`src/rtl/ulpi_defs.sv`:
```
// Shared ULPI register-access definitions: FSM states, TX CMD prefixes,
// bus idle value and well-known register addresses.
package ulpi_defs;

  typedef enum logic [2:0] {
    ST_IDLE       = 3'd0,
    ST_CMD        = 3'd1,
    ST_WDATA      = 3'd2,
    ST_STOP       = 3'd3,
    ST_RD_TURN    = 3'd4,
    ST_RD_DATA    = 3'd5,
    ST_RD_END     = 3'd6,
    ST_ABORT_WAIT = 3'd7
  } ulpi_state_e;

  typedef struct packed {
    logic       write;
    logic [5:0] addr;
    logic [7:0] wdata;
  } ulpi_req_t;

  localparam logic [1:0] TXCMD_REGW = 2'b10;
  localparam logic [1:0] TXCMD_REGR = 2'b11;

  localparam logic [7:0] ULPI_IDLE = 8'h00;

  localparam logic [5:0] VENDOR_ID_LOW  = 6'h00;
  localparam logic [5:0] VENDOR_ID_HIGH = 6'h01;

  function automatic logic [7:0] txcmd(
    input logic       write,
    input logic [5:0] addr
  );
    return {(write ? TXCMD_REGW : TXCMD_REGR), addr};
  endfunction

  // States in which the engine is waiting on the PHY and may stall.
  function automatic logic waits_on_phy(input ulpi_state_e s);
    return (s == ST_CMD) || (s == ST_WDATA) ||
           (s == ST_RD_TURN) || (s == ST_RD_END);
  endfunction

  function automatic logic link_owns_bus(input ulpi_state_e s);
    return (s == ST_IDLE) || (s == ST_CMD) ||
           (s == ST_WDATA) || (s == ST_STOP);
  endfunction

endpackage

```
`src/rtl/ulpi_reg_timer.sv`:
```
// Progress watchdog: clears or loads on demand, counts while enabled,
// flags expiry on the last permitted cycle.
module ulpi_reg_timer #(
  parameter int unsigned LIMIT = 255
) (
  input  logic        clk,
  input  logic        reset,
  input  logic        clear,
  input  logic        en,
  input  logic        load,
  input  logic [15:0] load_val,
  output logic        expired
);

  localparam logic [15:0] LAST = 16'(LIMIT - 1);

  logic [15:0] cnt_q, cnt_d;

  always_comb begin
    cnt_d = cnt_q;
    if (clear) begin
      cnt_d = '0;
    end else if (load) begin
      cnt_d = load_val;
    end else if (en) begin
      cnt_d = cnt_q + 16'd1;
    end
  end

  always_ff @(posedge clk or posedge reset) begin
    if (reset) begin
      cnt_q <= '0;
    end else begin
      cnt_q <= cnt_d;
    end
  end

  assign expired = en & (cnt_q == LAST);

endmodule

```
`src/rtl/ulpi_reg_access.sv`:
```
// ULPI link-side register read/write engine (TX CMD/NXT/DIR/STP).
// Define ULPI_RXCMD_CAPTURE_EN to latch RX CMD bytes from the PHY.
module ulpi_reg_access
  import ulpi_defs::*;
#(
  parameter int unsigned TIMEOUT_CYCLES = 255
) (
  input  logic       clk,
  input  logic       reset,
  input  logic       req_valid,
  output logic       req_ready,
  input  logic       req_write,
  input  logic [5:0] req_addr,
  input  logic [7:0] req_wdata,
  output logic       rsp_valid,
  output logic [7:0] rsp_rdata,
  output logic       rsp_error,
  input  logic       ulpi_dir,
  input  logic       ulpi_nxt,
  output logic       ulpi_stp,
  input  logic [7:0] ulpi_data_in,
  output logic [7:0] ulpi_data_out,
  output logic       ulpi_data_oe,
  output logic       rxcmd_valid,
  output logic [7:0] rxcmd_byte
);

  ulpi_state_e state_q, state_d;
  ulpi_req_t   req_q, req_d;
  logic        drive_q, drive_d;
  logic        rsp_valid_q, rsp_valid_d;
  logic        rsp_error_q, rsp_error_d;
  logic [7:0]  rdata_q, rdata_d;
  logic        req_fire;
  logic        tmo;
  logic        expired;
  logic        tmr_en;
  logic        tmr_clr;

  assign req_ready = (state_q == ST_IDLE) & ~reset;
  assign req_fire  = req_valid & req_ready;

  assign tmr_en  = waits_on_phy(state_q);
  assign tmr_clr = (state_d != state_q);

  ulpi_reg_timer #(
    .LIMIT(TIMEOUT_CYCLES)
  ) u_timer (
    .clk     (clk),
    .reset   (reset),
    .clear   (tmr_clr),
    .en      (tmr_en),
    .load    (1'b0),
    .load_val(16'h0000),
    .expired (expired)
  );

  always_ff @(posedge clk or posedge reset) begin
    if (reset) begin
      state_q     <= ST_IDLE;
      req_q       <= '0;
      drive_q     <= 1'b0;
      rsp_valid_q <= 1'b0;
      rsp_error_q <= 1'b0;
      rdata_q     <= 8'h00;
    end else begin
      state_q     <= state_d;
      req_q       <= req_d;
      drive_q     <= drive_d;
      rsp_valid_q <= rsp_valid_d;
      rsp_error_q <= rsp_error_d;
      rdata_q     <= rdata_d;
    end
  end

  // Handshake progress always wins over the watchdog in the same cycle.
  always_comb begin : next_state
    state_d = state_q;
    tmo     = 1'b0;
    unique case (state_q)
      ST_IDLE: begin
        if (req_fire) state_d = ST_CMD;
      end
      ST_CMD: begin
        if (ulpi_dir) begin
          state_d = ST_ABORT_WAIT;
        end else if (ulpi_nxt) begin
          state_d = req_q.write ? ST_WDATA : ST_RD_TURN;
        end else if (expired) begin
          tmo     = 1'b1;
          state_d = ST_IDLE;
        end
      end
      ST_WDATA: begin
        if (ulpi_nxt) begin
          state_d = ST_STOP;
        end else if (expired) begin
          tmo     = 1'b1;
          state_d = ST_STOP;
        end
      end
      ST_STOP: begin
        state_d = ST_IDLE;
      end
      ST_RD_TURN: begin
        if (ulpi_dir) begin
          state_d = ulpi_nxt ? ST_ABORT_WAIT : ST_RD_DATA;
        end else if (expired) begin
          tmo     = 1'b1;
          state_d = ST_IDLE;
        end
      end
      ST_RD_DATA: begin
        state_d = ST_RD_END;
      end
      ST_RD_END: begin
        if (!ulpi_dir) begin
          state_d = ST_IDLE;
        end else if (expired) begin
          tmo     = 1'b1;
          state_d = ST_IDLE;
        end
      end
      ST_ABORT_WAIT: begin
        if (!ulpi_dir) state_d = ST_CMD;
      end
      default: begin
        state_d = ST_IDLE;
      end
    endcase
  end

  always_comb begin : outputs
    ulpi_stp      = 1'b0;
    ulpi_data_out = ULPI_IDLE;
    unique case (state_q)
      ST_CMD:   ulpi_data_out = txcmd(req_q.write, req_q.addr);
      ST_WDATA: ulpi_data_out = req_q.wdata;
      ST_STOP:  ulpi_stp      = 1'b1;
      default:  ;
    endcase

    req_d = req_q;
    if (req_fire) begin
      req_d.write = req_write;
      req_d.addr  = req_addr;
      req_d.wdata = req_wdata;
    end

    drive_d = link_owns_bus(state_d);

    rsp_valid_d = tmo
      | ((state_q == ST_WDATA) && (state_d == ST_STOP))
      | ((state_q == ST_RD_END) && (state_d == ST_IDLE));
    rsp_error_d = tmo;

    rdata_d = (state_q == ST_RD_DATA) ? ulpi_data_in : rdata_q;
  end

  assign ulpi_data_oe = drive_q & ~ulpi_dir;
  assign rsp_valid    = rsp_valid_q;
  assign rsp_error    = rsp_error_q;
  assign rsp_rdata    = rdata_q;

`ifdef ULPI_RXCMD_CAPTURE_EN
  logic       dir_prev_q, dir_prev_d;
  logic       rxv_q, rxv_d;
  logic [7:0] rxb_q, rxb_d;

  // A DIR-high cycle that follows another DIR-high cycle carries an RX CMD
  // unless NXT marks data or the engine is taking its own read byte.
  always_comb begin
    dir_prev_d = ulpi_dir;
    rxv_d      = ulpi_dir & ~ulpi_nxt & dir_prev_q &
                 (state_q != ST_RD_DATA);
    rxb_d      = rxv_d ? ulpi_data_in : rxb_q;
  end

  always_ff @(posedge clk or posedge reset) begin
    if (reset) begin
      dir_prev_q <= 1'b0;
      rxv_q      <= 1'b0;
      rxb_q      <= 8'h00;
    end else begin
      dir_prev_q <= dir_prev_d;
      rxv_q      <= rxv_d;
      rxb_q      <= rxb_d;
    end
  end

  assign rxcmd_valid = rxv_q;
  assign rxcmd_byte  = rxb_q;
`else
  assign rxcmd_valid = 1'b0;
  assign rxcmd_byte  = 8'h00;
`endif

endmodule

```
`config.mk`:
```
export PLATFORM = asap7
export DESIGN_NAME = ulpi_reg_access
export DESIGN_NICKNAME = d
export VERILOG_FILES = /design/src/rtl/ulpi_defs.sv /design/src/rtl/ulpi_reg_timer.sv /design/src/rtl/ulpi_reg_access.sv
export SDC_FILE = /design/constraint.sdc
export NUM_CORES = 1
export LEC_CHECK = 0
export BUFFER_PORTS_ARGS = -buffer_cell BUFx4_ASAP7_75t_R
export CORE_MARGIN = 1.5
export CORE_UTILIZATION = 45
export CORNER = TC
export DETAILED_ROUTE_END_ITERATION = 8
export PLACE_DENSITY = 0.69
export RECOVER_POWER = 100
export SYNTH_ARGS = -nofsm -noshare
export SYNTH_HDL_FRONTEND = slang
export SYNTH_SLANG_ARGS = --single-unit
```
`constraint.sdc`:
```
# times in ps, capacitances in fF
create_clock -name clk -period 720 [get_ports clk]
set_input_delay 72 -clock clk [delete_from_list [all_inputs] [get_ports clk]]
set_output_delay 72 -clock clk [all_outputs]
set_load 2 [all_outputs]
```
; ---- Word level (Yosys, flattened, before mapping)
; Cells that the tools add are included.
[word_totals]
regBits = 45
latch_bits = 0
ram_bits = 0
mem_bits_ro = 0
input_bits = 28
out_inout_bits = 30
word_cells = 64
n_memories = 0
[classes]
addsub = 1
n_mul = 0
div = 0
n_lt_le_gt_ge = 0
eq_ne = 12
n_shift = 0
mux = 23
n_bitwise = 8
n_reduce_logical = 11
[op_table]
columns = cell, count
row1 = 16-bit 2-to-1 mux, 2
row2 = 3-bit 2-to-1 mux, 10
row3 = 3-bit case mux with 8 select lines, 1
row4 = 16-bit by 1-bit adder with 16-bit output (second input constant), 1
row5 = 16-bit by 8-bit equality test with 1-bit output (second input constant), 1
row6 = 8-bit case mux with 2 select lines, 1
row7 = 3-bit by 2-bit equality test with 1-bit output (second input constant), 4
row8 = 3-bit equality test (second input constant), 4
row9 = 1-bit 2-to-1 mux, 7
row10 = 3-bit by 1-bit equality test with 1-bit output (second input constant), 2
row11 = 3-bit zero test, 2
row12 = 1-bit logical OR, 6
row13 = 1-bit AND, 4
row14 = 1-bit case mux with 4 select lines, 1
row15 = 3-bit inequality test, 1
row16 = 1-bit logical AND, 2
row17 = 2-bit 2-to-1 mux, 1
row18 = 1-bit NOT, 2
row19 = 1-bit bitwise OR, 2
row20 = 2-bit nonzero test, 1

; ---- Logic depth before layout (Yosys ltp)
; Gate-level depths: netlist of the first run.
[depth]
word_depth = 13
depth_mapped = 9

; ---- By module
; From an unflattened synthesis of the first run, not the netlist that was laid out.
[unflattened]
cells_unflattened = 289
area_unflattened_um2 = 39.818
[modules_own_cells]
columns = module, n_inst, cells_each, area_per_inst_um2
row1 = ulpi_reg_access, 1, 170, 23.692
row2 = ulpi_reg_timer, 1, 119, 16.125

; ---- Worst setup path after synthesis of the first run
; No wires, ideal clock.
[synth_path]
path_type = input to register
from = input port reset
to = register u_timer.cnt_q[1]
setup_ps = 21.8
t_arrival_ps = 437.0
setup_slack_ps = 261.2
stages = 9
n_path_buf = 3
cell_sequence = INVx1 AND4x1 BUFx3 AO32x1 AO221x1 BUFx6f XNOR2x1 BUFx6f AND4x2
[synth_via]
elab_chain_len = 7
elab_cells_between_ends = 8
cone_classes = 1 x eq/ne / 3 x mux / 3 x bitwise / 1 x reduce/logical
[synth_rtl]
columns = element, line_no
row1 = start: declaration, ulpi_reg_access.sv:9  ; input logic reset,
row2 = 1-bit NOT (*), ulpi_reg_access.sv:40  ; assign req_ready = (state_q == ST_IDLE) & ~reset;
row3 = 1-bit AND (*), ulpi_reg_access.sv:40
row4 = via req_ready, ulpi_reg_access.sv:11  ; output logic req_ready,
row5 = 1-bit AND (*), ulpi_reg_access.sv:41  ; assign req_fire = req_valid & req_ready;
row6 = 3-bit 2-to-1 mux (*), ulpi_reg_access.sv:82  ; if (req_fire) state_d = ST_CMD;
row7 = 3-bit case mux with 8 select lines (*), ulpi_reg_access.sv:80  ; unique case (state_q)
row8 = via state_d[0], ulpi_reg_access.sv:28  ; ulpi_state_e state_q, state_d;
row9 = 3-bit inequality test (*), ulpi_reg_access.sv:44  ; assign tmr_clr = (state_d != state_q);
row10 = 16-bit 2-to-1 mux / 2-bit nonzero test (equally long branches), n/a
row11 = end signal: assignment, ulpi_reg_timer.sv:34  ; cnt_q <= cnt_d;
row12 = end: declaration, ulpi_reg_timer.sv:17  ; logic [15:0] cnt_q, cnt_d;
; Mark *: on every way through the listed nets, which the timed path passes. The rest lies on a longest branch.
; A chain may end at the register's enable or synchronous reset.

; ---- Worst setup path in the final report of the first run
[layout_path]
from = input port reset
to = register u_timer.cnt_q[1]
[layout_via]
elab_chain_len = 7
elab_cells_between_ends = 8
cone_classes = 1 x eq/ne / 3 x mux / 3 x bitwise / 1 x reduce/logical
[layout_rtl]
columns = element, line_no
row1 = 1-bit NOT (*), ulpi_reg_access.sv:40
row2 = 1-bit AND (*), ulpi_reg_access.sv:40
row3 = 1-bit AND (*), ulpi_reg_access.sv:41
row4 = 3-bit 2-to-1 mux (*), ulpi_reg_access.sv:82
row5 = 3-bit case mux with 8 select lines (*), ulpi_reg_access.sv:80
row6 = 3-bit inequality test (*), ulpi_reg_access.sv:44
row7 = 16-bit 2-to-1 mux / 2-bit nonzero test (equally long branches), n/a
; Every way passes the cells marked *; elsewhere a longest branch is shown, timed or not.

==> results of run 1 <==
==> per-layer routing <==
layer	up-vias	track usage, %
M2	1352	13.4
M5	0	2.47
M4	39	2.49
M1	922	-
M7	-	0
M6	0	0
M3	142	10.3
==> how the worst min path moves through the flow <==
stage / start / end / slack [ps] / cells after the start
after floorplan: rsp_rdata[0]$_DFFE_PP0P_ / rsp_rdata[0]$_DFFE_PP0P_ / 69 / 2
after global placement: rsp_rdata[5]$_DFFE_PP0P_ / rsp_rdata[5]$_DFFE_PP0P_ / 70 / 2
after detailed placement: rsp_rdata[6]$_DFFE_PP0P_ / rsp_rdata[6]$_DFFE_PP0P_ / 70 / 2
after CTS: ulpi_data_in[3] / rsp_rdata[3]$_DFFE_PP0P_ / 34 / 2
after global routing: ulpi_data_in[0] / rsp_rdata[0]$_DFFE_PP0P_ / 30 / 2
final: req_wdata[7] / req_q[7]$_DFFE_PP0P_ / 35 / 2
==> registers in the layout, summed over array words and instances, names as in the netlist <==
name           count
req_q             15
rsp_valid          1
rsp_error          1
drive_q            1
u_timer.cnt_q     16
state_q            3
rsp_rdata          8
==> synth_stat cells, types with 2 or more instances <==
master	count
AND2x2	3
AND3x1	5
AND3x2	8
AND4x1	4
AND4x2	8
AO21x1	5
BUFx2	19
BUFx3	2
BUFx6f	4
DFFASRHQNx1	45
INVx1	18
NAND2x1	28
NAND3x1	2
NOR2x1	2
OA211x2	5
OA21x2	26
OAI21x1	7
OAI22x1	7
OR2x2	6
OR3x1	7
OR4x1	7
OR5x1	2
XNOR2x1	2
XNOR2x2	2
XOR2x2	7
==> area by class of cell <==
| type | instances | area (um^2) | share of cell area [%] |
|---|---|---|---|
| clock inverter | 1 | 0.102 | 0.231 |
| tie | 54 | 2.36 | 5.36 |
| timing repair buffer | 48 | 4.90 | 11.1 |
| multi-input combinational | 150 | 16.2 | 36.8 |
| clock buffer | 7 | 0.744 | 1.69 |
| tap | 64 | 1.87 | 4.23 |
| inverter | 19 | 0.831 | 1.88 |
| sequential | 45 | 17.1 | 38.7 |
==> where the power goes <==
| group | leakage (nW) | switching, mW | internal [mW] | total [mW] |
|---|---|---|---|---|
| logic | 21.9 | 0.0839 | 0.0904 | 0.174 |
| clock network | 1.01 | 0.0243 | 0.0184 | 0.0427 |
| registers | 7.62 | 0.0262 | 0.0977 | 0.124 |
==> metrics by stage <==
step	cells	hold slack (ps)
finish	388	35.0
global route	388	29.8
CTS	388	34.0
detailed placement	380	70.4
global placement	380	69.8
floorplan	293	69.0
==> cells by family after synthesis <==
family	share of synthesized area (%)
other	0.240
XOR/XNOR	4.92
AND/OR/NAND/NOR	22.5
AO/OA/AOI/OAI	16.8
buffers and inverters	8.36
flip-flops	46.8
adder cells (fa/ha/maj)	0.360
==> worst max-delay path: stages <==
cell	delay [ps]
BUFx4	22
INVx1	158
AND4x1	69
AO32x1	29
AO221x1	27
XNOR2x1	48
AND4x2	55
==> flow_summary.toml, run 1 <==
[clock_tree]
max-clock-path-buffers = 2
clock_pin_slew_worst_setup_and_hold_paths_ps = 44
htree_num_levels = 2
tritoncts_num_sinks = 45
cts_made_buffers = 5
post_cts_resize_count = 0
clock-root-buffer = "BUFx2"
post_cts.repair.setup_buffers = 0
clock_tree_from_tritoncts = "done"
hold_buffers = 0
worst_skew_pair.late_latency_ps = 57

[synthesis]
synthesis.area_um2 = 36.4
yosysTopAreaCellShare_pct = 46.8
synthDominantAreaCellType = "DFFASRHQNx1"
async_reset_ff_share_pct = 100
yosys_register_bits = 45
netlist_top_cells_area = "DFFASRHQNx1 47%, OA21x2 7.3%, NAND2x1 6.7%, BUFx2 3.8%, XOR2x2 3.1%"
synth.yosys.seq_area_share_pct = 46.8
synth.lib_cells_used.distinct = 35
postSynth.topFlopCell = "DFFASRHQNx1"
synth-warning-count = 1
syn_avg_cell_area_um2 = 0.151
postSynthCellCount = 241

[finish]
final_common_cell = "BUFx4"
insertedDiodeCount = 0
final_area_um2 = 44.1
layout.nets = 351
mostFrequentLayoutCells = "48 x BUFx4, 45 x DFFASRHQNx1, 45 x TIEHIx1"
drive_gt1_share_pct = 38.3
layout.core_utilization_pct = 56.9
area_delta_synth_final_pct = 21.0
num-fill-cells = 446

[critical_path]
timing.critical_path.fanout_max = 46
required_ps = 756
reg2reg_setup_slack_ps = 290
data_arrival_time_of_the_worst_path_ps = 490
crit_path_end = "u_timer.cnt_q[1]$_DFFE_PP0P_"
setup.worst_path.end_class = "flop"
worstSetupPathType = "in2reg"
crit-reg2reg-capture = "u_timer.cnt_q[1]$_DFFE_PP0P_"
ff2ff_path_depth = 6
worstSetupStartpointType = "input pin"
reg2reg_from = "state_q[0]$_DFF_PP0_"
worstSetupStartpoint = "reset"

[timing]
tightest_slew_ps = 383
maxClockFrequency_ghz = 2.20
grt_setup_unrepaired = "false"
final_min_period_over_clock_period_pct = 63.1
fin_setup_tns_ps = 0
clock_period_minus_worst_slack_ps = 454
finalWorstSetupSlack_ps = 266
timing.slew.headroom_pct = -19.8
final.setup_skew_ps = 7.04
final-max-slew-violation-count = 47
report.final.hold_viol_count = 0
setup-violations-final = 0

[place]
port_buffers = 48
detailed_place_hpwl_um = 490
placement.cell_area_um2 = 43.3
place_worst_setup_slack_ps = 288
gp_congestion = 0.518

[global_route]
grt.overflow.total = 0
grtUsageTotal_pct = 5.79
grt_pass1_vias = 2304
grt_first_pass_wirelength_um = 1130
grt_max_degree = 47

[route]
drt-pass1-iter-count = 4
detailroute.wirelength.m3_um = 313
route.detailed.vias_per_inst = 6.33
vias = 2455
post_route_wl_um = 663
wl_per_cell_um = 1.71
route.antenna.remaining_nets = 0
wl_m4_um = 62
top_signal_layer_used = "M5"
drt-initial-drc-count = 62
drcViolationCount = 0
wl_m2_um = 250

[power]
fin_total_pwr_mw = 0.341
vdd_ir_drop_max_uv = 2060
power.leakage_nw = 30.6
power_per_cell_area_mw_per_mm2 = 7730

[floorplanning]
floorplan.die_area_um2 = 144
floorplan.initialDensity_pct = 47.0
chipHeight_um = 12.0
floorplan.rows = 32
core_region_area_um2 = 77.4
fp.dieW_um = 12.0
top_level_ports = 58

[run]
max-cap-violations = 0

[status]
violations = "slew limit"
run_status = "finished with violations"

[hold_path]
worstHoldPathType = "in2reg"
(Power assumes the default switching activity.)
==> run 2: changes to the inputs <==
ABC_AREA = 1   (was not set)
PLACE_DENSITY = 0.71   (was 0.69)
clock period = 370 ps   (was 720 ps; I/O delays follow)
==> run 2 against run 1 <==
Compared with the run above:
- the flow now finishes without violations
- utilization grew 0.69 points
- first-iteration DRC count up 4.8%
- die area grew 6.2%
- critical path type is now reg2reg
- via count is 16% higher
- critical endpoint is now u_timer.cnt_q[12]$_DFFE_PP0P_
- global-route usage is 0.42 points higher
- register-to-register slack worse by 280 ps
- hold slack worse by 24 ps
==> flow_summary.toml, run 2 <==
[status]
run_status = "completed"

[synthesis]
synth.yosys.seq_area_share_pct = 43.2
postSynth.topFlopCell = "DFFASRHQNx1"
netlist_top_cells_count = "52 x INVx1, 45 x DFFASRHQNx1, 37 x NOR2x1"
synth-warning-count = 1
yosys.cell_count.top_type = "INVx1"
async_reset_ff_share_pct = 100
synthesis.area_um2 = 39.5
yosysTopAreaCellShare_pct = 43.2
netlist_top_cells_area = "DFFASRHQNx1 43%, NOR2x1 8.2%, AO21x1 6.4%, AND3x1 6.0%, INVx1 5.8%"
synthDominantAreaCellType = "DFFASRHQNx1"
synth.lib_cells_used.distinct = 29
yosys_register_bits = 45
postSynthCellCount = 303
syn_avg_cell_area_um2 = 0.130

[route]
drcViolationCount = 0
vias = 2840
wl_per_cell_um = 1.57
route.antenna.remaining_nets = 0
post_route_wl_um = 755
drt-initial-drc-count = 65
route.detailed.vias_per_inst = 5.92
drt-pass1-iter-count = 4

[critical_path]
setup.worst_path.end_class = "flop"
critPathSlowestCell = "DFFASRHQNx1"
cp_slowest_stage_delay_ps = 87
crit_family = "buffers and inverters"
required_ps = 407
ff2ff_path_depth = 12
cp_num_buf_inv = 4
crit_path_end = "u_timer.cnt_q[12]$_DFFE_PP0P_"
crit_cells = 12
worstPathCellList = "INVx3 -> NAND2x2 -> AOI21x1 -> NOR2x2 -> INVx2 -> AOI21x1 -> OAI21x1 -> INVx1 -> AOI21x1 -> OAI21x1 -> BUFx6f -> NOR2x1"
critical-path-top-cell-by-count = "AOI21x1"
timing.critical_path.fanout_max = 12
reg2reg_from = "state_q[0]$_DFF_PP0_"
worstSetupStartpointType = "flop"
reg2reg_setup_slack_ps = 14
worstSetupStartpoint = "state_q[0]$_DFF_PP0_"
data_arrival_time_of_the_worst_path_ps = 394
worstSetupPathType = "reg2reg"
crit-reg2reg-capture = "u_timer.cnt_q[12]$_DFFE_PP0P_"

[hold_path]
worstHoldPathCells = 3
worstHoldPathType = "in2reg"

[finish]
final_area_um2 = 49.4
insertedDiodeCount = 0
mostFrequentLayoutCells = "52 x INVx1, 48 x BUFx4, 45 x DFFASRHQNx1, 45 x TIEHIx1, 37 x NOR2x1"
area_delta_synth_final_pct = 25.2
registers.top_by_ff_count = "u_timer.cnt_q"
largest_reg_flops = 16
num-fill-cells = 482
layout.nets = 439
drive_gt1_share_pct = 26.0
final_common_cell = "INVx1"

[global_route]
grt_pass1_vias = 2735
grtUsageTotal_pct = 6.21
grt_max_degree = 46
grt_first_pass_wirelength_um = 1250
grt.overflow.total = 0

[timing]
clock_period_minus_worst_slack_ps = 356
final-max-slew-violation-count = 0
setup-violations-final = 0
final.setup_skew_ps = 6.20
timing.slew.headroom_pct = 39.6
grt_setup_unrepaired = "false"
tightest_slew_ps = 193
maxClockFrequency_ghz = 2.81
fin_setup_tns_ps = 0
final_min_period_over_clock_period_pct = 96.3
report.final.hold_viol_count = 0

[clock_tree]
htree_num_levels = 2
clock_pin_slew_worst_setup_and_hold_paths_ps = 43
max-clock-path-buffers = 2
clock-root-buffer = "BUFx2"
worst_skew_pair.late_latency_ps = 56
clock_tree_from_tritoncts = "done"
tritoncts_num_sinks = 45
cts_made_buffers = 5

[floorplanning]
floorplan.die_area_um2 = 153
floorplan.initialDensity_pct = 46.0
fp.dieW_um = 12.4
floorplan.rows = 34
top_level_ports = 58
chipHeight_um = 12.4
core_region_area_um2 = 85.8

[power]
vdd_ir_drop_max_uv = 3950
power_per_cell_area_mw_per_mm2 = 13100
power.leakage_nw = 35.7

[place]
placement.cell_area_um2 = 48.4
port_buffers = 48
gp_congestion = 0.557
detailed_place_hpwl_um = 588

[run]
max-cap-violations = 0
## run 2: changes by cell type in the layout (fill, tap and decap cells not counted), sizes merged, moves of 6 or more
| cell | previous run | this run |
|---|---|---|
| INV | 20 | 55 |
| OAI22 | 7 | 0 |
| AND4 | 12 | 0 |
| AO21 | 5 | 29 |
| NOR2 | 2 | 39 |
| AO32 | 1 | 7 |
| BUF | 55 | 75 |
| AND3 | 13 | 27 |
| OA21 | 26 | 3 |
| AND2 | 3 | 10 |
| OR4 | 7 | 1 |
| AOI21 | 1 | 9 |
| OR2 | 6 | 0 |
## run 2: cell type report
type                       instances  area, um^2  share of cell area, %
timing repair buffer              68        6.63                   13.4
sequential                        45        17.1                   34.5
clock inverter                     1      0.0729                  0.147
tap                               68        1.98                   4.01
tie                               54        2.36                   4.78
multi-input combinational        183        18.3                   37.0
clock buffer                       7       0.612                   1.24
inverter                          54        2.41                   4.87
## run 2: cells by family (layout without fill, tap and decap cells)
group / after synthesis / after routing / synth area share (%)
AOI/OAI and AO/OA: 60 / 60 / 15.6
xor gates and xnor gates: 10 / 10 / 4.06
buffers and inverters: 73 / 130 / 10.2
DFF: 45 / 45 / 43.2
other: 2 / 54 / 0.222
and+or+nand+nor: 113 / 113 / 26.7
## run 2: worst min-delay path by stage
stage                            endpoint             startpoint  slack [ps]
floorplan           req_q[14]$_DFFE_PP0P_              req_write          48
global placement     req_q[8]$_DFFE_PP0P_   req_q[8]$_DFFE_PP0P_          70
detailed placement  req_q[10]$_DFFE_PP0P_  req_q[10]$_DFFE_PP0P_          70
CTS                 req_q[14]$_DFFE_PP0P_              req_write           1
global route         req_q[4]$_DFFE_PP0P_           req_wdata[4]           8
finish               req_q[4]$_DFFE_PP0P_           req_wdata[4]          11
## run 2: repair_timing
action | 4_1_cts | 5_1_grt
setup buffers | 0 | 4
hold buffers | 0 | 1
endpoints found under the setup margin | 0 | 11
gates resized for setup | 0 | 0
endpoints found under the hold margin | 0 | 1
## run 2: layer usage
metal / track usage [%] / wire (um)
M2: 13.2 / 261
M6: 0 / 0
M7: 0 / 0
M5: 2.21 / 48
M3: 13.2 / 381
M4: 1.60 / 64
## run 2: metrics by stage
step	std cells	total power, mW	hold slack, ps	util, %	setup WS [ps]
2_1_floorplan	355	0.483	47.7	-	19.9
3_3_place_gp	467	0.570	69.6	56.4	23.3
3_5_place_dp	467	0.574	69.6	56.4	16.2
4_1_cts	475	0.644	1.40	57.2	7.91
5_1_grt	480	0.677	8.37	57.6	0.495
6_report	480	0.650	11.5	57.6	13.7
## run 2: where the power goes
part / leakage, nW / internal [mW] / switching (mW) / total (mW)
Clock: 0.725 / 0.0266 / 0.0459 / 0.0725
Sequential: 7.17 / 0.180 / 0.0190 / 0.199
Combinational: 27.8 / 0.167 / 0.211 / 0.378
## run 2: worst min-delay path, cell delays in order
cell and delay, ps:
BUFx4 22, AND3x1 15, AO21x1 17
